`config.mk`:
```
export PLATFORM = asap7
export DESIGN_NAME = rgb_fade_sequencer
export DESIGN_NICKNAME = d
export VERILOG_FILES = /design/src/rtl/rgb_mixer_pkg.sv /design/src/rtl/rgb_tick_gen.sv /design/src/rtl/rgb_fade_sequencer.sv
export SDC_FILE = /design/constraint.sdc
export NUM_CORES = 1
export LEC_CHECK = 0
export BUFFER_PORTS_ARGS = -buffer_cell BUFx4_ASAP7_75t_R
export CAP_MARGIN = 20
export CORE_MARGIN = 2
export CORE_UTILIZATION = 62
export CORNER = BC
export CTS_CLUSTER_DIAMETER = 50
export CTS_CLUSTER_SIZE = 14
export DETAILED_ROUTE_END_ITERATION = 16
export PLACE_DENSITY = 0.87
export SETUP_SLACK_MARGIN = 2.0
export SYNTH_ARGS = -nofsm -noshare
export SYNTH_HDL_FRONTEND = slang
export SYNTH_HIERARCHICAL = 1
export SYNTH_MINIMUM_KEEP_SIZE = 0
export SYNTH_SLANG_ARGS = --single-unit
```
`constraint.sdc`:
```
# times in ps, capacitances in fF
create_clock -name clk -period 390 [get_ports clk]
set_input_delay 58.5 -clock clk [delete_from_list [all_inputs] [get_ports clk]]
set_output_delay 58.5 -clock clk [all_outputs]
set_load 0.5 [all_outputs]
```
`src/rtl/rgb_mixer_pkg.sv`:
```
// Shared definitions for the RGB fade sequencer: FSM encoding and register map.
package rgb_mixer_pkg;

  typedef enum logic [1:0] {
    StIdle,
    StFade,
    StHold
  } state_e;

  localparam int unsigned NUM_CH    = 3;
  localparam int unsigned CH_STRIDE = 3;
  localparam logic [3:0]  ADDR_HOLD = 4'd15;

  // Register address of preset p, channel c.
  function automatic logic [3:0] preset_addr(int unsigned p, int unsigned c);
    return 4'(p * CH_STRIDE + c);
  endfunction

endpackage

```
`src/rtl/rgb_tick_gen.sv`:
```
// Free-running prescaler: one-cycle tick every TICK_DIV cycles while run is high.
module rgb_tick_gen #(
  parameter int unsigned TICK_DIV = 1000
) (
  input  logic clk,
  input  logic reset_n,
  input  logic run,
  output logic tick
);

  localparam int unsigned CntW = $clog2(TICK_DIV);
  localparam logic [CntW-1:0] CntMax = CntW'(TICK_DIV - 1);

  logic [CntW-1:0] cnt_q, cnt_d;

  // Count 0..TICK_DIV-1, clearing whenever run drops.
  always_comb begin
    cnt_d = cnt_q;
    if (!run || cnt_q == CntMax) begin
      cnt_d = '0;
    end else begin
      cnt_d = cnt_q + 1'b1;
    end
  end

  // Prescaler state.
  always_ff @(posedge clk or negedge reset_n) begin
    if (!reset_n) begin
      cnt_q <= '0;
    end else begin
      cnt_q <= cnt_d;
    end
  end

  assign tick = run && (cnt_q == CntMax);

endmodule

```
`src/rtl/rgb_fade_sequencer.sv`:
```
// Steps three PWM duty levels one unit per tick toward a preset colour, holds,
// then advances to the next preset.
module rgb_fade_sequencer
  import rgb_mixer_pkg::*;
#(
  parameter int unsigned WIDTH       = 8,
  parameter int unsigned NUM_PRESETS = 4,
  parameter int unsigned TICK_DIV    = 1000,
  localparam int unsigned IdxW       = $clog2(NUM_PRESETS)
) (
  input  logic             clk,
  input  logic             reset_n,
  input  logic             enable,
  input  logic             cfg_we,
  input  logic [3:0]       cfg_addr,
  input  logic [WIDTH-1:0] cfg_wdata,
  output logic [WIDTH-1:0] level0,
  output logic [WIDTH-1:0] level1,
  output logic [WIDTH-1:0] level2,
  output logic [IdxW-1:0]  seq_idx,
  output logic             busy,
  output logic             step_done
);

  logic [WIDTH-1:0] preset_q [NUM_PRESETS][NUM_CH];
  logic [WIDTH-1:0] hold_q;
  logic [WIDTH-1:0] hold_cnt_q;
  logic [WIDTH-1:0] level_q    [NUM_CH];
  logic [WIDTH-1:0] target     [NUM_CH];
  logic [WIDTH-1:0] level_step [NUM_CH];
  logic [IdxW-1:0]  seq_idx_q;
  logic             busy_q;
  logic             step_done_q;
  logic             at_target;
  logic             tick;
  state_e           state_q;

  rgb_tick_gen #(
    .TICK_DIV (TICK_DIV)
  ) u_tick_gen (
    .clk     (clk),
    .reset_n (reset_n),
    .run     (enable),
    .tick    (tick)
  );

  // Configuration registers; unmapped addresses fall through every compare.
  always_ff @(posedge clk or negedge reset_n) begin
    if (!reset_n) begin
      hold_q <= '0;
      for (int unsigned p = 0; p < NUM_PRESETS; p++) begin
        for (int unsigned c = 0; c < NUM_CH; c++) begin
          preset_q[p][c] <= '0;
        end
      end
    end else if (cfg_we) begin
      if (cfg_addr == ADDR_HOLD) begin
        hold_q <= cfg_wdata;
      end
      for (int unsigned p = 0; p < NUM_PRESETS; p++) begin
        for (int unsigned c = 0; c < NUM_CH; c++) begin
          if (cfg_addr == preset_addr(p, c)) begin
            preset_q[p][c] <= cfg_wdata;
          end
        end
      end
    end
  end

  // Live target lookup and saturating one-step move toward it.
  always_comb begin
    at_target = 1'b1;
    for (int unsigned c = 0; c < NUM_CH; c++) begin
      target[c]     = preset_q[seq_idx_q][c];
      level_step[c] = level_q[c];
      if (level_q[c] < target[c]) begin
        level_step[c] = level_q[c] + 1'b1;
      end else if (level_q[c] > target[c]) begin
        level_step[c] = level_q[c] - 1'b1;
      end
      if (level_q[c] != target[c]) begin
        at_target = 1'b0;
      end
    end
  end

  // Sequencer FSM with registered outputs; enable low overrides every state.
  always_ff @(posedge clk or negedge reset_n) begin
    if (!reset_n) begin
      state_q     <= StIdle;
      seq_idx_q   <= '0;
      hold_cnt_q  <= '0;
      busy_q      <= 1'b0;
      step_done_q <= 1'b0;
      for (int unsigned c = 0; c < NUM_CH; c++) begin
        level_q[c] <= '0;
      end
    end else begin
      step_done_q <= 1'b0;
      if (!enable) begin
        state_q <= StIdle;
        busy_q  <= 1'b0;
      end else begin
        unique case (state_q)
          StIdle: begin
            state_q <= StFade;
            busy_q  <= 1'b1;
          end
          StFade: begin
            if (at_target) begin
              state_q     <= StHold;
              busy_q      <= 1'b0;
              step_done_q <= 1'b1;
              hold_cnt_q  <= '0;
            end else if (tick) begin
              level_q <= level_step;
            end
          end
          StHold: begin
            // Compare before counting so a hold of 0 advances immediately.
            if (hold_cnt_q == hold_q) begin
              seq_idx_q <= seq_idx_q + 1'b1;
              state_q   <= StFade;
              busy_q    <= 1'b1;
            end else if (tick) begin
              hold_cnt_q <= hold_cnt_q + 1'b1;
            end
          end
          default: begin
            state_q <= StIdle;
            busy_q  <= 1'b0;
          end
        endcase
      end
    end
  end

  assign level0    = level_q[0];
  assign level1    = level_q[1];
  assign level2    = level_q[2];
  assign seq_idx   = seq_idx_q;
  assign busy      = busy_q;
  assign step_done = step_done_q;

endmodule

```
`asap7_excerpts/config.mk`:
```
# From asap7/config.mk (excerpt)
# A value set with ?= is a default, which the design's own settings replace.
export DONT_USE_CELLS          = *x1p*_ASAP7* *xp*_ASAP7*
export DONT_USE_CELLS          += SDF* ICG*
export MIN_ROUTING_LAYER       ?= M2
export MIN_CLK_ROUTING_LAYER   ?= M4
export MAX_ROUTING_LAYER       ?= M7
```
`asap7_excerpts/tech.lef`:
```
# From asap7/lef/asap7_tech_1x_201209.lef (excerpt)
LAYER M1
  TYPE ROUTING ;
  DIRECTION VERTICAL ;
  PITCH 0.036 ;
  WIDTH 0.018 ;
END M1
LAYER M2
  TYPE ROUTING ;
  DIRECTION HORIZONTAL ;
  WIDTH 0.018 ;
  PITCH 0.045 0.036 ;
END M2
LAYER M3
  TYPE ROUTING ;
  DIRECTION VERTICAL ;
  PITCH 0.036 ;
  WIDTH 0.018 ;
END M3
LAYER M4
  TYPE ROUTING ;
  DIRECTION HORIZONTAL ;
  PITCH 0.048 ;
  WIDTH 0.024 ;
END M4
LAYER M5
  TYPE ROUTING ;
  DIRECTION VERTICAL ;
  PITCH 0.048 ;
  WIDTH 0.024 ;
END M5
LAYER M6
  TYPE ROUTING ;
  DIRECTION HORIZONTAL ;
  PITCH 0.064 ;
  WIDTH 0.032 ;
END M6
LAYER M7
  TYPE ROUTING ;
  DIRECTION VERTICAL ;
  PITCH 0.064 ;
  WIDTH 0.032 ;
  TYPE ROUTING ;
  DIRECTION VERTICAL ;
END M7
# From asap7/lef/asap7sc7p5t_28_R_1x_220121a.lef (excerpt)
SITE asap7sc7p5t
  CLASS CORE ;
  SIZE 0.054 BY 0.270 ;
END asap7sc7p5t
```
`asap7_excerpts/setRC.tcl`:
```
# From asap7/setRC.tcl (excerpt)
# kohm/um and fF/um, for estimates until the routed wires are extracted.
set_layer_rc -layer M2 -resistance 4.62311E-02 -capacitance 1.84542E-01
set_layer_rc -layer M3 -resistance 3.63251E-02 -capacitance 1.53955E-01
set_layer_rc -layer M4 -resistance 2.03083E-02 -capacitance 1.89434E-01
set_layer_rc -layer M5 -resistance 1.93005E-02 -capacitance 1.71593E-01
set_layer_rc -layer M6 -resistance 1.18619E-02 -capacitance 1.76146E-01
set_layer_rc -layer M7 -resistance 1.25311E-02 -capacitance 1.47030E-01
set_wire_rc -signal -resistance 3.23151E-02 -capacitance 1.73323E-01
set_wire_rc -clock -resistance 5.13971E-02 -capacitance 1.44549E-01
```
`asap7_excerpts/cells.lib`:
```
/* Excerpt of the cell library that the flow read, with its values unchanged. It holds, for a
   selection of cell families, the type with the most instances after synthesis of run 1. It also
   covers part of the worst setup path after layout of run 1. Delay tables are given for some arcs
   of that path. Of an arc's conditions, only those that set its delay on the path are kept. Further
   tables are examples, with their first few index points only. Units and nominal conditions, the
   same in each file, are given once. Everything else is left out. */
/* asap7/lib/NLDM/asap7sc7p5t_AO_RVT_FF_nldm_211120.lib.gz */
library (asap7sc7p5t_AO_RVT_FF_nldm_211120) {
  delay_model : table_lookup;
  capacitive_load_unit (1,ff);
  leakage_power_unit : "1pW";
  time_unit : "1ps";
  voltage_unit : "1V";
  input_threshold_pct_fall : 50;
  input_threshold_pct_rise : 50;
  nom_temperature : 0;
  nom_voltage : 0.77;
  output_threshold_pct_fall : 50;
  output_threshold_pct_rise : 50;
  slew_lower_threshold_pct_fall : 10;
  slew_lower_threshold_pct_rise : 10;
  slew_upper_threshold_pct_fall : 90;
  slew_upper_threshold_pct_rise : 90;
  operating_conditions (PVT_0P77V_0C) {
    process : 1;
    temperature : 0;
    voltage : 0.77;
  }
  cell (AO21x1_ASAP7_75t_R) {
    area : 0.08748;
    leakage_power () {
      value : 82.0151;
    }
    pin (Y) {
      direction : output;
      function : "(A1 * A2) + (B)";
    }
    pin (A1) {
      direction : input;
      capacitance : 0.620008;
    }
    pin (A2) {
      direction : input;
      capacitance : 0.634173;
    }
    pin (B) {
      direction : input;
      capacitance : 0.634463;
    }
  }
}
/* asap7/lib/NLDM/asap7sc7p5t_INVBUF_RVT_FF_nldm_220122.lib.gz */
library (asap7sc7p5t_INVBUF_RVT_FF_nldm_211120) {
  lu_table_template (delay_template_7x7_x1) {
    variable_1 : input_net_transition;
    variable_2 : total_output_net_capacitance;
  }
  cell (INVx1_ASAP7_75t_R) {
    area : 0.04374;
    leakage_power () {
      value : 32.6162;
    }
    pin (Y) {
      direction : output;
      function : "!A";
    }
    pin (A) {
      direction : input;
      capacitance : 0.683716;
    }
  }
  cell (INVx3_ASAP7_75t_R) {
    area : 0.0729;
    pin (Y) {
      direction : output;
      function : "!A";
      timing () {
        related_pin : "A";
        timing_sense : negative_unate;
        timing_type : combinational;
        cell_rise (delay_template_7x7_x1) {
          index_1 ("5, 10, 20, 40, 80, 160, 320");
          index_2 ("1.44, 2.88, 5.76, 11.52, 23.04, 46.08, 92.16");
          values ( \
            "4.33433, 5.65107, 8.23892, 13.3623, 23.5217, 43.7981, 84.3737", \
            "5.52383, 7.24391, 9.95335, 15.153, 25.1597, 45.4934, 86.1484", \
            "7.22276, 9.47072, 13.0249, 18.538, 28.7518, 48.9035, 89.4119", \
            "9.57215, 12.661, 17.4437, 24.6843, 35.7871, 55.9873, 96.3347", \
            "12.9264, 17.0005, 23.4641, 32.9358, 47.7739, 70.1984, 110.854", \
            "17.9092, 23.2924, 31.8372, 44.9038, 64.3855, 94.2093, 139.247", \
            "25.3584, 32.4478, 43.6872, 61.1956, 87.5443, 127.245, 186.824" \
          );
        }
      }
    }
    pin (A) {
      direction : input;
      capacitance : 1.95945;
    }
  }
}
/* asap7/lib/NLDM/asap7sc7p5t_OA_RVT_FF_nldm_211120.lib.gz */
library (asap7sc7p5t_OA_RVT_FF_nldm_211120) {
  cell (OA21x2_ASAP7_75t_R) {
    area : 0.10206;
    leakage_power () {
      value : 118.393;
    }
    pin (Y) {
      direction : output;
      function : "(A1 * B) + (A2 * B)";
    }
    pin (A1) {
      direction : input;
      capacitance : 0.618357;
    }
    pin (A2) {
      direction : input;
      capacitance : 0.64849;
    }
    pin (B) {
      direction : input;
      capacitance : 0.636321;
    }
  }
}
/* asap7/lib/NLDM/asap7sc7p5t_SIMPLE_RVT_FF_nldm_211120.lib.gz */
library (asap7sc7p5t_SIMPLE_RVT_FF_nldm_250407) {
  lu_table_template (delay_template_7x7) {
    variable_1 : input_net_transition;
    variable_2 : total_output_net_capacitance;
  }
  power_lut_template (power_template_7x7) {
    variable_1 : input_transition_time;
    variable_2 : total_output_net_capacitance;
  }
  cell (NAND2x1_ASAP7_75t_R) {
    area : 0.08748;
    cell_leakage_power : 73.0228;
    leakage_power () {
      value : 73.0228;
    }
    pin (Y) {
      direction : output;
      function : "(!A) + (!B)";
      internal_power () {
        related_pin : "B";
        rise_power (power_template_7x7) {
          index_1 ("5, 10, 20");
          index_2 ("0.72, 1.44, 2.88");
          values ( \
            "0.258992, 0.283162, 0.305277", \
            "0.236216, 0.257186, 0.281577", \
            "0.228164, 0.240709, 0.257539" \
          );
        }
      }
    }
    pin (A) {
      direction : input;
      capacitance : 1.07898;
    }
    pin (B) {
      direction : input;
      capacitance : 1.08055;
    }
  }
  cell (XNOR2x1_ASAP7_75t_R) {
    area : 0.17496;
    pin (Y) {
      direction : output;
      function : "(A * B) + (!A * !B)";
      timing () {
        related_pin : "B";
        timing_sense : positive_unate;
        timing_type : combinational;
        when : "A";
        cell_fall (delay_template_7x7) {
          index_1 ("5, 10, 20, 40, 80, 160, 320");
          index_2 ("0.72, 1.44, 2.88, 5.76, 11.52, 23.04, 46.08");
          values ( \
            "12.7984, 14.541, 17.7088, 23.6464, 35.2547, 58.2376, 104.11", \
            "14.4769, 16.2106, 19.374, 25.3237, 36.9455, 59.9355, 105.808", \
            "17.4439, 19.1772, 22.3421, 28.3124, 39.9252, 62.9411, 108.824", \
            "21.6984, 23.4853, 26.6843, 32.6886, 44.311, 67.3414, 113.256", \
            "27.6138, 29.4802, 32.7527, 38.7506, 50.395, 73.4259, 119.31", \
            "35.854, 37.8868, 41.3263, 47.4095, 58.9865, 81.9792, 127.911", \
            "47.7367, 50.0179, 53.7534, 59.998, 71.5407, 94.4728, 140.307" \
          );
        }
      }
    }
    pin (A) {
      direction : input;
      capacitance : 1.68122;
    }
    pin (B) {
      direction : input;
      capacitance : 1.69924;
    }
  }
}
/* asap7/lib/NLDM/asap7sc7p5t_SEQ_RVT_FF_nldm_220123.lib */
library (asap7sc7p5t_SEQ_RVT_FF_nldm_220123) {
  lu_table_template (delay_template_7x7) {
    variable_1 : input_net_transition;
    variable_2 : total_output_net_capacitance;
  }
  power_lut_template (passive_power_template_7x1) {
    variable_1 : input_transition_time;
  }
  cell (DFFASRHQNx1_ASAP7_75t_R) {
    area : 0.37908;
    leakage_power () {
      value : 190.671;
    }
    pin (QN) {
      direction : output;
      function : "IQN";
      timing () {
        related_pin : "CLK";
        timing_sense : non_unate;
        timing_type : rising_edge;
        cell_fall (delay_template_7x7) {
          index_1 ("5, 10, 20, 40, 80, 160, 320");
          index_2 ("0.72, 1.44, 2.88, 5.76, 11.52, 23.04, 46.08");
          values ( \
            "36.5224, 40.4407, 46.7566, 56.3899, 71.9257, 99.6584, 153.253", \
            "38.0546, 41.9779, 48.2945, 57.9249, 73.4601, 101.169, 154.744", \
            "40.8568, 44.7739, 51.0991, 60.73, 76.2625, 103.966, 157.508", \
            "45.0069, 48.9207, 55.2367, 64.8754, 80.4174, 108.155, 161.747", \
            "50.5199, 54.4289, 60.7485, 70.3828, 85.9414, 113.695, 167.257", \
            "57.7569, 61.6462, 67.9493, 77.5765, 93.1119, 120.851, 174.49", \
            "66.8251, 70.6945, 76.9778, 86.5942, 102.135, 129.85, 183.41" \
          );
        }
      }
    }
    pin (CLK) {
      direction : input;
      capacitance : 0.503152;
      internal_power () {
        when : "(!D * !RESETN * !SETN * !QN)";
        rise_power (passive_power_template_7x1) {
          index_1 ("5, 10");
          values ( \
            "0.3345, 0.32966" \
          );
        }
      }
    }
    pin (D) {
      direction : input;
      capacitance : 0.623429;
    }
    pin (RESETN) {
      direction : input;
      capacitance : 0.802909;
    }
    pin (SETN) {
      direction : input;
      capacitance : 1.16446;
    }
    ff (IQN,IQNN) {
      clear : "!SETN";
      clocked_on : "CLK";
      next_state : "!D";
      preset : "!RESETN";
    }
  }
}
```
# ---- Yosys cells after proc, flatten, opt, wreduce, memory -nomap -nowiden
# Cells that the tools add are included.
dict set report word_totals {
  reg_bits 152
  inputBits 16
  output_inout_bits 28
}
dict set report op_classes {
  add_sub_neg 9
  magnitude_cmp 7
  n_eq_ne 24
  n_mux 28
  n_bitwise 2
  reduce_logical 28
}
# cell n
set op_table {}
lappend op_table {{2-to-1 mux 8 bit} 9}
lappend op_table {{binary-select mux 24 bit (select 2 bit)} 1}
lappend op_table {{2-to-1 mux 24 bit} 2}
lappend op_table {{adder 8 x 1 -> 8 bit (second input constant)} 4}
lappend op_table {{AND reduction 2 bit} 14}
lappend op_table {{greater-than comparator 8 bit} 3}
lappend op_table {{< comparator 8 bit} 3}
lappend op_table {{!= test 8 bit} 3}
lappend op_table {{subtractor 8 x 1 -> 8 bit (second input constant)} 3}
lappend op_table {{equality test 4 bit (second input constant)} 5}
lappend op_table {{AND reduction 5 bit} 4}
lappend op_table {{equality test 4 x 3 -> 1 bit (second input constant)} 4}
lappend op_table {{one-hot mux 8 bit (2 select lines)} 1}
lappend op_table {{adder 10 x 1 -> 10 bit (second input constant)} 1}
lappend op_table {{equality test 10 bit (second input constant)} 1}
lappend op_table {{2-to-1 mux 10 bit} 1}
lappend op_table {{2-to-1 mux 1 bit} 9}
lappend op_table {{equality test 4 x 2 -> 1 bit (second input constant)} 2}
lappend op_table {{equality test 8 bit} 1}
lappend op_table {{nonzero test 2 bit} 4}
lappend op_table {{2-to-1 mux 2 bit} 3}
lappend op_table {{!= test 2 bit (second input constant)} 3}
lappend op_table {{!= test 3 bit (second input constant)} 2}
lappend op_table {{one-hot mux 2 bit (3 select lines)} 1}
lappend op_table {{14 further kinds} 14}

# ---- Logic depth before layout (Yosys ltp)
# Gate-level depths: netlist of run 1.
dict set report logic_depth {
  depth_word 11
  ltp_mapped 17
  depth_no_buf 13
}

# ---- By module
# Netlist of run 1, hierarchy kept.
# module n_inst cells_each area_per_inst_um2
set modules_own_cells {}
lappend modules_own_cells {rgb_fade_sequencer 1 872 122.676}
lappend modules_own_cells {rgb_tick_gen 1 45 7.057}

# ---- Worst setup path before layout of run 1
# Ideal clock, no wire load.
dict set report synth_path {
  kind {register to register}
  from {reg seq_idx_q[1], in the netlist seq_idx[1]}
  to {reg level_q (netlist bit level0[6])}
  setup_ps 14.7
  arrival_time_ps 356.7
  slack_ps 18.6
  path_stages_with_launch 17
  path_buffers 4
  period_less_slack_ps 371.4
  path_cell_list {DFFASRHQNx1 -> BUFx6f -> BUFx12f -> BUFx6f -> OA211x2 -> AO21x2 -> XNOR2x1 -> OR5x1 -> OA221x2 -> BUFx3 -> FAx1 -> INVx1 -> OR5x1 -> INVx1 -> NAND2x1 -> AO21x1 -> XNOR2x2}
}
dict set report synth_between {
  elab_chain_len 10
  elab_cells_between_ends 16
  classes_between {order compare (2); eq/ne (3); mux (7); bitwise (2); reduce/logical (2)}
}
# element line
set synth_lines {}
lappend synth_lines {{start, declared} rgb_fade_sequencer.sv:31} ;# logic [IdxW-1:0] seq_idx_q;
lappend synth_lines {{start signal, assigned} rgb_fade_sequencer.sv:122} ;# seq_idx_q <= seq_idx_q + 1'b1;
lappend synth_lines {{inverter 2 -> 3 bit (not written as such) (*)} rgb_fade_sequencer.sv:74} ;# target[c] = preset_q[seq_idx_q][c];
lappend synth_lines {{binary-select mux 24 bit (select 2 bit) (*)} rgb_fade_sequencer.sv:74}
lappend synth_lines {{2-to-1 mux 24 bit (not written as such) (*) (2 in a row)} rgb_fade_sequencer.sv:74}
lappend synth_lines {{branches (longest 6 deep; another with < comparator 8 bit)} --}
lappend synth_lines {{end signal, assigned} rgb_fade_sequencer.sv:116} ;# level_q <= level_step;
lappend synth_lines {{end, declared} rgb_fade_sequencer.sv:28} ;# logic [WIDTH-1:0] level_q [NUM_CH];
# Mark *: on every way between the ends. The select of a mux whose other input is x is not followed.
# A chain may end at the register's enable or synchronous reset.

# ---- Worst setup path in the final report of run 1
# Same ends and word-level chain as after synthesis.

# ---- Use of the excerpt's cells after synthesis of run 1
# cell_type n total_area_um2
set synth_cell_usage {}
lappend synth_cell_usage {DFFASRHQNx1 151 57.241}
lappend synth_cell_usage {NAND2x1 123 10.760}
lappend synth_cell_usage {INVx1 90 3.937}
lappend synth_cell_usage {AO21x1 82 7.173}
lappend synth_cell_usage {OA21x2 69 7.042}
lappend synth_cell_usage {XNOR2x1 9 1.575}
lappend synth_cell_usage {{other types (38)} 393 42.005}
lappend synth_cell_usage {{all cells} 917 129.733}

# ---- Worst setup path after layout of run 1, arc by arc
# Extracted parasitics: loads include the wires, and delays are computed at the effective capacitance, not at the whole load.
dict set report layout_path_start {
  kind {register to register}
  launch_clk_at_ps 61.0
}
# cell_type pins edges wire_delay_in_ps in_slew_ps output_load_fF arc_delay_ps t_out_ps
set layout_arcs {}
lappend layout_arcs {DFFASRHQNx1 {CLK to QN} {rise to fall} 0.0 12.3 2.78 48.4 109.4}
lappend layout_arcs {BUFx6f {A to Y} {fall to fall} 0.2 26.7 49.74 33.3 143.0}
lappend layout_arcs {INVx3 {A to Y} {fall to rise} 7.6 56.3 9.48 24.6 175.2}
lappend layout_arcs {OAI21x1 {A1 to Y} {rise to fall} 1.4 34.0 0.67 8.4 184.9}
lappend layout_arcs {AO21x1 {A2 to Y} {fall to fall} 0.0 10.3 3.33 21.7 206.7}
lappend layout_arcs {XNOR2x1 {B to Y} {fall to fall} 0.5 20.7 0.63 17.4 224.6}
lappend layout_arcs {OR5x1 {E to Y} {fall to fall} 0.0 11.2 1.85 37.1 261.7}
lappend layout_arcs {OA221x2 {A2 to Y} {fall to fall} 0.1 17.7 2.73 32.5 294.3}
lappend layout_arcs {FAx1 {CI to CON} {fall to rise} 0.4 13.5 2.96 27.8 322.5}
lappend layout_arcs {INVx1 {A to Y} {rise to fall} 0.3 53.0 2.09 16.8 339.6}
lappend layout_arcs {OR5x1 {E to Y} {fall to fall} 0.2 22.4 0.88 34.8 374.6}
lappend layout_arcs {INVx1 {A to Y} {fall to rise} 0.1 12.7 1.14 8.5 383.2}
lappend layout_arcs {NAND2x1 {B to Y} {rise to fall} 0.1 10.4 0.70 6.2 389.5}
lappend layout_arcs {AO21x1 {A1 to Y} {fall to fall} 0.0 8.4 1.02 16.2 405.7}
lappend layout_arcs {XNOR2x2 {B to Y} {fall to rise} 0.1 9.4 0.81 20.6 426.4}
dict set report layout_path_end {
  arrival_time_ps 426.4
  t_required_ps 437.6
  slack_ps 11.1
}

==> impl_results.md, run 1 <==
* Maximum number of pins on one net before global-route repair at 82
* Total length of routed M4 wires at 357 µm
* Post-route clock period utilization at 0.971
* #FFs+latches synth at 151
* Worst IR Drop VDD at 4.41 mV
* Count of buffers from port buffering at 43
* Overall die area at 341 µm²
* Placed wire-length estimate at 1780 µm
* Critical path required time at 438 ps
* Worst-Skew Late Latency at 63 ps
* DP Worst Slack at 14.5 ps
* Critical Path Start Type: flop
* TritonCTS clock tree: built
* Layout Nets at 1096
* Number of vias in the routed layout at 8993
* Total congestion overflow after global routing at 0
* Max-Cap Viols at 0
* WL/cell at 2.10 µm
* Final setup violation count at 0
* M3 wire len at 1220 µm
* Wire length of the first global-routing pass at 4010 µm
* Clock root buffer master: BUFx4
* Final routed wirelength across all metal layers at 2510 µm
* Initial Utilization at 0.643
* Total number of yosys warnings at 33
* Shortest period the worst path allows at 379 ps
* Core Box Area at 202 µm²
* Worst Skew at 4.84 ps
* Share of post-route cells with drive strength above 1 at 0.274
* Clock input transition at the sequential cells of the worst setup and hold paths at 14 ps
* H-tree Lvls at 4
* Startpoint-to-endpoint class of the critical path: flop to flop
* Total CTS buffers at 17
* Library cell with the highest instance count after synthesis: DFFASRHQNx1
* Count of pins over their slew limit at 0
* Status: completed
* Arrival time at the worst endpoint at 426 ps
* WL M2 at 895 µm
* Leakage Power at 76.2 nW
* Inst Count DP at 1162
* Largest cells by area after synthesis: DFFASRHQNx1 (44%), NAND2x1 (8.3%), AO21x1 (5.5%)
* Mean Syn Cell Area at 0.141 µm²
* # DRC at 0
* Count of standard-cell rows at 52
* Number of placed I/O pins at 44
* Count of buffers added by post-CTS timing repair for setup at 0
* Mapped Area at 130 µm²
* Rel. slew slack at 0.377
* Area used by multi-input combinational logic at 63.1 µm²
* Final Power at 0.00164 W
* Top cell type's share of synthesized area at 0.441
* Crit path setup slack, layout at 11.1 ps
* Via count of the first global-routing pass at 7884
* Largest buffer count on any clock path at 2
* Critical path fanouts, max at 54
* Mean number of vias per cell at 7.54
* Sequential cell area at 57.2 µm²
* Power per standard cell area at 11300 mW/mm²
* First-pass iteration count of the detailed router at 4
* Signed area change from the synthesized netlist to the final layout at 11.9%
* Total routing usage reported by global routing at 0.0884
* Reg2Reg Launch Point: seq_idx[1]$_DFFE_PN0P_
* Class of the tightest hold or removal check: primary input to asynchronous set/reset pin
* Post-synth cell types at 44
* Share of the yosys chip area belonging to registers at 0.441
* Final hold violation count at 0
* ANT nets after route at 0
* Max Fclk at 2.64 GHz
* Post-Route Setup TNS at 0 ps
* Vertical die dimension at 18.5 µm
* Share of synthesized flip-flops with an asynchronous set or reset at 1.00
* DRC marker count from the first detailed-route iteration at 204
* Slew @ Worst Pin at 199 ps
* Critical path launch point: seq_idx[1]$_DFFE_PN0P_
* # clock sinks at 151
* Filler-free cell count of the finished design at 1193
* Flip-flop cell with the highest count after synthesis: DFFASRHQNx1
* Synth top cells by count: DFFASRHQNx1 (151), NAND2x1 (123), INVx1 (90), AO21x1 (82), OA21x2 (69)
* Die width at 18.5 µm
* # fillers at 1015
* Critical Path Sink Type: flop
* Unrepaired setup endpoints after global routing: false
* Count of mapped cells out of synthesis at 917
* # diodes at 0
* Cell type with the highest aggregate area in the netlist: DFFASRHQNx1
* Final weighted congestion in routability-driven placement at 0.574
[layout make-up]
cell class              count  area share
multi-input cells         608       0.435
tie cells                 151      0.0455
inverters                  93      0.0284
repair buffers             55      0.0387
well taps                 104      0.0209
clock inverters            11      0.0100
clock buffers              20      0.0272
flip-flops and latches    151       0.394
[flip-flops by register name (all words and copies together) (netlist names)]
name              count
level1                8
seq_idx               2
hold_cnt_q            8
u_tick_gen/cnt_q     10
level0                8
state_q               1
busy                  1
step_done             1
level2                8
preset_q             96
hold_q                8
[layout by cell type (no fill, tap or decap), types with 5 or more instances in the layout]
| cell type | count |
|---|---|
| DFFASRHQNx1 | 151 |
| OAI21x1 | 12 |
| INVx5 | 5 |
| NOR2x1 | 46 |
| TIEHIx1 | 151 |
| AND2x2 | 25 |
| INVx1 | 90 |
| OR2x2 | 13 |
| OA211x2 | 40 |
| XOR2x2 | 5 |
| XNOR2x1 | 9 |
| AND3x1 | 34 |
| OR3x1 | 30 |
| AOI21x1 | 6 |
| NAND2x1 | 123 |
| BUFx10 | 16 |
| OR5x1 | 14 |
| AND4x1 | 12 |
| BUFx4 | 44 |
| OR4x1 | 17 |
| AO21x1 | 82 |
| OA21x2 | 69 |
| BUFx3 | 9 |
| XNOR2x2 | 38 |
[final timing paths]
path | endpoint | slack, ps | cells past startpoint
worst min-delay path | preset_q[64]$_DFFE_PN0P_ | 13 | 1
worst max register to register | level0[6]$_DFFE_PN0P_ | 11 | 14
worst min register to register | preset_q[8]$_DFFE_PN0P_ | 41 | 1
min in group clk | u_tick_gen/cnt_q[4]$_DFF_PN0_ | 17 | 2
max in group asynchronous | preset_q[6]$_DFFE_PN0P_ | 267 | 2
worst max-delay path | level0[6]$_DFFE_PN0P_ | 11 | 14
[report_power, final]
group	internal, W	switching [W]
Combinational	0.000220	0.000183
Clock	0.000301	0.000248
Sequential	0.000606	0.0000778
[metal layers]
| metal | vias to the layer above | global-route usage | part of all wire |
|---|---|---|---|
| M7 | - | 0 | 0 |
| M6 | 0 | 0 | 0 |
| M5 | 0 | 0.0171 | 0.015 |
| M4 | 46 | 0.0183 | 0.14 |
| M3 | 757 | 0.171 | 0.49 |
| M2 | 4970 | 0.226 | 0.36 |
| M1 | 3220 | - | - |
[logic make-up after synthesis]
family / count (synthesis) / synth area share
AND/OR/NAND/NOR: 325 / 0.229
AO/OA/AOI/OAI: 225 / 0.184
buffers and inverters: 156 / 0.0717
flip-flops: 151 / 0.441
XOR/XNOR: 52 / 0.0653
adder cells (fa/ha/maj): 6 / 0.00775
other: 2 / 0.000674
[critical path, cell delays in order, from the launching register on]
cell and delay (ps):
DFFASRHQNx1 48, BUFx6f 33, INVx3 25, OAI21x1 8
AO21x1 22, XNOR2x1 17, OR5x1 37, OA221x2 33
FAx1 28, INVx1 17, OR5x1 35, INVx1 9
NAND2x1 6, AO21x1 16, XNOR2x2 21
[what timing repair did]
action,CTS,global route
resized for setup,0,1
hold buffers,0,0
setup endpoints to repair,0,1
[stage by stage]
step / util / cell area, µm² / hold slack (ps)
after detailed placement: 0.693 / 140 / 39.7
final: 0.720 / 145 / 13.3
after CTS: 0.720 / 145 / 14.7
after global routing: 0.720 / 145 / 15.8
after floorplan: - / 136 / 37.2
after global placement: 0.693 / 140 / 38.9
No activity file was read; power rests on OpenSTA's default activity.
==> run 2, diff against run 1 <==
--- a/config.mk
+++ b/config.mk
@@ -7,6 +7,7 @@
 export LEC_CHECK = 0
 export BUFFER_PORTS_ARGS = -buffer_cell BUFx4_ASAP7_75t_R
 export CAP_MARGIN = 20
+export CORE_ASPECT_RATIO = 0.75
 export CORE_MARGIN = 2
 export CORE_UTILIZATION = 62
 export CORNER = BC
==> run 2 against run 1 <==
  * First-iteration DRC count up 51%
  * Largest cell class unchanged
  * Largest power group unchanged
  * Cell count down 0.59%
  * Flip-flop and latch count unchanged
  * Fmax up 3.1%
==> impl_results.md, run 2 (synthesized netlist as in run 1, its figures left out) <==
* Slowest-stage cell, CP: DFFASRHQNx1
* Most frequent cells in the layout: DFFASRHQNx1 (151), TIEHIx1 (151), NAND2x1 (123)
* Critical path fanouts, max at 26
* Signed area change from the synthesized netlist to the final layout at 12.1%
* Vertical die dimension at 16.5 µm
* Via count of the first global-routing pass at 7782
* Sequential cell area at 57.2 µm²
* Total CTS buffers at 17
* Startpoint-to-endpoint class of the critical path: flop to flop
* Count of buffers from port buffering at 43
* H-tree Lvls at 4
* Mean number of vias per cell at 7.46
* Number of vias in the routed layout at 8849
* Max Fclk at 2.72 GHz
* Critical path required time at 439 ps
* Total congestion overflow after global routing at 0
* Post-Route Setup TNS at 0 ps
* Leakage Power at 76.8 nW
* Sequence of cells on the critical path: BUFx6f, BUFx6f, NAND2x1, OA211x2, OR2x2, XNOR2x2, OR4x1, OAI21x1, INVx2, FAx1, INVx1, OR5x1, NOR2x1, OAI21x1, XNOR2x2
* Global Route M3 Usage at 0.168
* Number of flip-flops under the largest register name at 96
* Final Power at 0.00164 W
* Largest registers: preset_q (96), u_tick_gen/cnt_q (10)
* Post-route clock period utilization at 0.942
* M2 routing resource usage after global routing at 0.224
* Power per standard cell area at 11300 mW/mm²
* Worst Skew at 4.40 ps
* Final routed wirelength across all metal layers at 2500 µm
* Worst-Skew Late Latency at 64 ps
* First-pass iteration count of the detailed router at 4
* Clock root buffer master: BUFx4
* DRC marker count from the first detailed-route iteration at 309
* Max-Cap Viols at 0
* Wire length of the first global-routing pass at 3980 µm
* M4 routing resource usage after global routing at 0.0290
* TritonCTS clock tree: built
* ANT nets after route at 0
* # DRC at 0
* Total routing usage reported by global routing at 0.0895
* Final weighted congestion in routability-driven placement at 0.575
* Shortest period the worst path allows at 367 ps
* Slew @ Worst Pin at 186 ps
* Layout Nets at 1102
* Count of pins over their slew limit at 0
* Maximum number of pins on one net before global-route repair at 66
* Highest cell delay on the worst timing path at 46 ps
* Final hold violation count at 0
* Unrepaired setup endpoints after global routing: false
* WL/cell at 2.11 µm
* Class of the tightest hold or removal check: primary input to asynchronous set/reset pin
* Reg with most FFs: preset_q
* Overall die area at 342 µm²
* Area used by multi-input combinational logic at 63.1 µm²
* Critical Path Start Type: flop
* Worst IR Drop VDD at 6.55 mV
* Buffer and inverter count on the worst path at 4
* # clock sinks at 151
* Clock input transition at the sequential cells of the worst setup and hold paths at 13 ps
* Critical Path Sink Type: flop
* Count of standard-cell rows at 45
* Global-route layer with the greatest usage: M2
* Post-layout utilization of the core at 0.720
* Family with the most delay on the worst path: simple AND/OR/NAND/NOR gates
* # fillers at 966
* Share of post-route cells with drive strength above 1 at 0.278
* Arrival time at the worst endpoint at 417 ps
* Rel. slew slack at 0.419
* Core Box Area at 202 µm²
* Initial Utilization at 0.642
* Reg2Reg Launch Point: seq_idx[1]$_DFFE_PN0P_
* Number of placed I/O pins at 44
* Die width at 20.7 µm
* Post-cts repair resize count at 0
* Largest buffer count on any clock path at 2
* Final setup violation count at 0
* # diodes at 0
* Placed wire-length estimate at 1760 µm
* Reg2Reg Setup Slack at 23 ps
* Critical path launch point: seq_idx[1]$_DFFE_PN0P_
* Number of cells traversed by the worst register-to-register path at 15
* Endpoint of the most critical register-to-register path: level1[6]$_DFFE_PN0P_
* Status: completed
-- run 2: cell count changes in the layout (fill, tap and decap cells not counted) --
cell          previous run  this run
BUFx2                    0         3
BUFx3                    9        11
BUFx6f                   3         6
BUFx8                    2         1
CKINVDCx5p33             2         0
CKINVDCx6p67             0         2
INVx2                    2         3
INVx3                    4         3
INVx4                    1         2
INVx5                    5         4
-- run 2: stage by stage --
step	instance area [µm²]	setup WS [ps]	std cells	hold slack, ps
floorplan	136	18.6	1066	37.2
global placement	140	27.6	1152	38.3
detailed placement	140	24.1	1152	39.1
CTS	145	19.6	1184	12.4
global route	145	11.5	1186	9.44
finish	145	22.6	1186	13.9
-- run 2: area by class of cell --
cell class,instances,area share
clock buffer,21,0.0270
clock inverter,11,0.0103
tie,151,0.0454
multi-input combinational,608,0.434
sequential,151,0.394
inverter,93,0.0283
timing repair buffer,61,0.0433
tap,90,0.0180
-- run 2: where the power goes --
part | internal [W] | switching [W] | leakage [nW]
sequential | 0.000606 | 0.0000774 | 17.6
combinational | 0.000222 | 0.000183 | 54.6
clock | 0.000298 | 0.000256 | 4.51
total | 0.00113 | 0.000516 | 76.8
-- run 2: timing repair --
action / CTS / global route
hold endpoints to repair: 0 / 2
setup endpoints to repair: 0 / 1
hold buffers: 0 / 1
setup buffers: 0 / 1
-- run 2: routing by layer --
layer,part of all wire,wire length (µm),vias up
M7,0,0,-
M6,0.0012,3,0
M5,0.016,40,2
M4,0.15,383,52
M3,0.47,1170,713
M2,0.36,901,4852
M1,-,-,3230
-- run 2: worst max path at each step --
stage | endpoint | slack, ps | cells past startpoint
5_1_grt | level1[6]$_DFFE_PN0P_ | 11 | 15
2_1_floorplan | level0[6]$_DFFE_PN0P_ | 19 | 16
6_report | level1[6]$_DFFE_PN0P_ | 23 | 15
4_1_cts | level1[6]$_DFFE_PN0P_ | 20 | 15
3_5_place_dp | level1[6]$_DFFE_PN0P_ | 24 | 15
3_3_place_gp | level1[6]$_DFFE_PN0P_ | 28 | 15
==> run 3, diff against run 2 <==
--- a/config.mk
+++ b/config.mk
@@ -9,12 +9,12 @@
 export CAP_MARGIN = 20
 export CORE_ASPECT_RATIO = 0.75
 export CORE_MARGIN = 2
-export CORE_UTILIZATION = 62
+export CORE_UTILIZATION = 65
 export CORNER = BC
 export CTS_CLUSTER_DIAMETER = 50
 export CTS_CLUSTER_SIZE = 14
 export DETAILED_ROUTE_END_ITERATION = 16
-export PLACE_DENSITY = 0.87
+export PLACE_DENSITY = 0.91
 export SETUP_SLACK_MARGIN = 2.0
 export SYNTH_ARGS = -nofsm -noshare
 export SYNTH_HDL_FRONTEND = slang
==> constraint.sdc (replaced) <==
# times in ps, capacitances in fF
create_clock -name clk -period 440 [get_ports clk]
set_input_delay 66 -clock clk [delete_from_list [all_inputs] [get_ports clk]]
set_output_delay 66 -clock clk [all_outputs]
set_load 0.5 [all_outputs]
==> run 3 against run 2 <==
  * Cell count shrank 1.1%
  * Sequential power shrank 11%
  * Clock power shrank 10%
  * Total power shrank 11%
  * First-iteration DRC count grew 41%
  * Clock skew shrank 0.38 ps
  * Critical path type unchanged
  * Count of clock-buffer cells in the layout grew 3
  * Global-route usage grew 0.43 points
  * Worst hold slack gained 11 ps
  * Largest cell class unchanged
==> impl_results.md, run 3 (synthesized netlist as in run 1, its figures left out) <==
* Number of placed I/O pins at 44
* First-pass iteration count of the detailed router at 4
* Crit path depth at 14
* Arrival time at the worst endpoint at 469 ps
* DRC marker count from the first detailed-route iteration at 436
* Unrepaired setup endpoints after global routing: false
* Buffer and inverter count on the worst path at 4
* Vertical die dimension at 16.2 µm
* Family with the most delay on the worst path: compound AO/OA/AOI/OAI gates
* Critical path required time at 489 ps
* # fillers at 908
* TritonCTS clock tree: built
* Layout Nets at 1091
* Signed area change from the synthesized netlist to the final layout at 10.9%
* Placed wire-length estimate at 1770 µm
* Class of the tightest hold or removal check: primary input to flop
* Hold slack final at 24.4 ps
* Core Box Area at 193 µm²
* Post-cts repair resize count at 0
* Sequence of cells on the critical path: BUFx6f, INVx2, OAI21x1, AO21x1, XNOR2x1, OR5x1, OA221x2, FAx1, INVx1, OR5x1, INVx1, NAND2x1, AO21x1, XNOR2x2
* Final weighted congestion in routability-driven placement at 0.571
* Count of buffers from port buffering at 43
* Count of standard-cell rows at 44
* Critical path fanouts, max at 50
* Final hold violation count at 0
* Startpoint of the lowest-slack hold path: enable
* Share of post-route cells with drive strength above 1 at 0.271
* WL/cell at 2.16 µm
* Maximum number of pins on one net before global-route repair at 116
* # DRC at 0
* Power per standard cell area at 10100 mW/mm²
* Worst-Skew Late Latency at 64 ps
* Mean number of vias per cell at 7.68
* Instance count along the most critical hold path at 2
* Clock input transition at the sequential cells of the worst setup and hold paths at 12 ps
* Number of vias in the routed layout at 9010
* Sequential cell area at 57.2 µm²
* Post-route clock period utilization at 0.954
* Slew @ Worst Pin at 253 ps
* Worst Hold Endpoint: u_tick_gen/cnt_q[2]$_DFF_PN0_
* # clock sinks at 151
* Worst Skew at 4.02 ps
* Final routed wirelength across all metal layers at 2540 µm
* Largest registers: preset_q (96), u_tick_gen/cnt_q (10)
* Total congestion overflow after global routing at 0
* Reg with most FFs: preset_q
* Leakage Power at 75.8 nW
* Slowest-stage cell, CP: DFFASRHQNx1
* # diodes at 0
* Highest cell delay on the worst timing path at 47 ps
* Die width at 20.3 µm
* Status: completed
* Area used by multi-input combinational logic at 63.1 µm²
* Endpoint of the most critical register-to-register path: level0[6]$_DFFE_PN0P_
* Worst IR Drop VDD at 5.83 mV
* Most frequent cells in the layout: DFFASRHQNx1 (151), TIEHIx1 (151), NAND2x1 (123)
* Post-Route Setup TNS at 0 ps
* Startpoint-to-endpoint class of the critical path: flop to flop
* Count of pins over their slew limit at 0
* Rel. slew slack at 0.209
* Total CTS buffers at 17
* Overall die area at 330 µm²
* Final setup violation count at 0
* Clock root buffer master: BUFx4
* Reg2Reg Launch Point: seq_idx[1]$_DFFE_PN0P_
* Critical Path Start Type: flop
* Wire length of the first global-routing pass at 4070 µm
* Via count of the first global-routing pass at 7688
* Cts-stage hold buffer count at 0
* ANT nets after route at 0
* H-tree Lvls at 4
* Shortest period the worst path allows at 420 ps
* Number of flip-flops under the largest register name at 96
* Count of buffers added by post-CTS timing repair for setup at 0
* Number of cells traversed by the worst register-to-register path at 14
* Largest buffer count on any clock path at 2
* Reg2Reg Setup Slack at 20 ps
* Critical Path Sink Type: flop
* Max Fclk at 2.38 GHz
* Max-Cap Viols at 0
* Initial Utilization at 0.672
* Total routing usage reported by global routing at 0.0938
-- run 3: changes by cell type in the layout (fill, tap and decap cells not counted) --
| cell | previous run | this run |
|---|---|---|
| BUFx8 | 1 | 2 |
| BUFx3 | 11 | 5 |
| INVx3 | 3 | 1 |
| INVx4 | 2 | 4 |
| BUFx12 | 1 | 2 |
| INVx5 | 4 | 3 |
| CKINVDCx6p67 | 2 | 0 |
| BUFx6f | 6 | 2 |
-- run 3: stage by stage --
| step | total power, W | area [µm²] | std cells | util | setup slack (ps) |
|---|---|---|---|---|---|
| 4_1_cts | 0.00146 | 144 | 1173 | 0.745 | 33.9 |
| 3_3_place_gp | 0.000957 | 139 | 1141 | 0.719 | 43.9 |
| 3_5_place_dp | 0.000964 | 139 | 1141 | 0.719 | 39.2 |
| 5_1_grt | 0.00150 | 144 | 1173 | 0.745 | 13.3 |
| 6_report | 0.00146 | 144 | 1173 | 0.745 | 20.2 |
| 2_1_floorplan | 0.000920 | 136 | 1066 | - | 68.6 |
-- run 3: where the power goes --
group | internal, W | switching (W)
combinational | 0.000193 | 0.000163
clock | 0.000285 | 0.000212
sequential | 0.000538 | 0.0000676
total | 0.00102 | 0.000442
-- run 3: worst max-delay path by stage --
stage                                start                    end  slack, ps
floorplan           seq_idx[1]$_DFFE_PN0P_  level0[6]$_DFFE_PN0P_         69
global placement    seq_idx[1]$_DFFE_PN0P_  level0[6]$_DFFE_PN0P_         44
detailed placement  seq_idx[1]$_DFFE_PN0P_  level0[6]$_DFFE_PN0P_         39
CTS                 seq_idx[1]$_DFFE_PN0P_  level0[6]$_DFFE_PN0P_         34
global route        seq_idx[1]$_DFFE_PN0P_  level0[6]$_DFFE_PN0P_         13
finish              seq_idx[1]$_DFFE_PN0P_  level0[6]$_DFFE_PN0P_         20
-- run 3: routing by layer --
layer | global-route usage | routed length (µm) | vias to the layer above
M2 | 0.248 | 894 | 4955
M7 | 0 | 0 | -
M3 | 0.173 | 1200 | 804
M6 | 0 | 2 | 0
M4 | 0.0251 | 404 | 38
M5 | 0.0131 | 29 | 3
M1 | - | - | 3210
-- run 3: layout make-up --
type                       instances  share of cell area
clock buffer                      24              0.0306
clock inverter                     8             0.00507
inverter                          93              0.0286
multi-input combinational        608               0.439
sequential                       151               0.398
tap                               88              0.0178
tie                              151              0.0459
timing repair buffer              50              0.0356
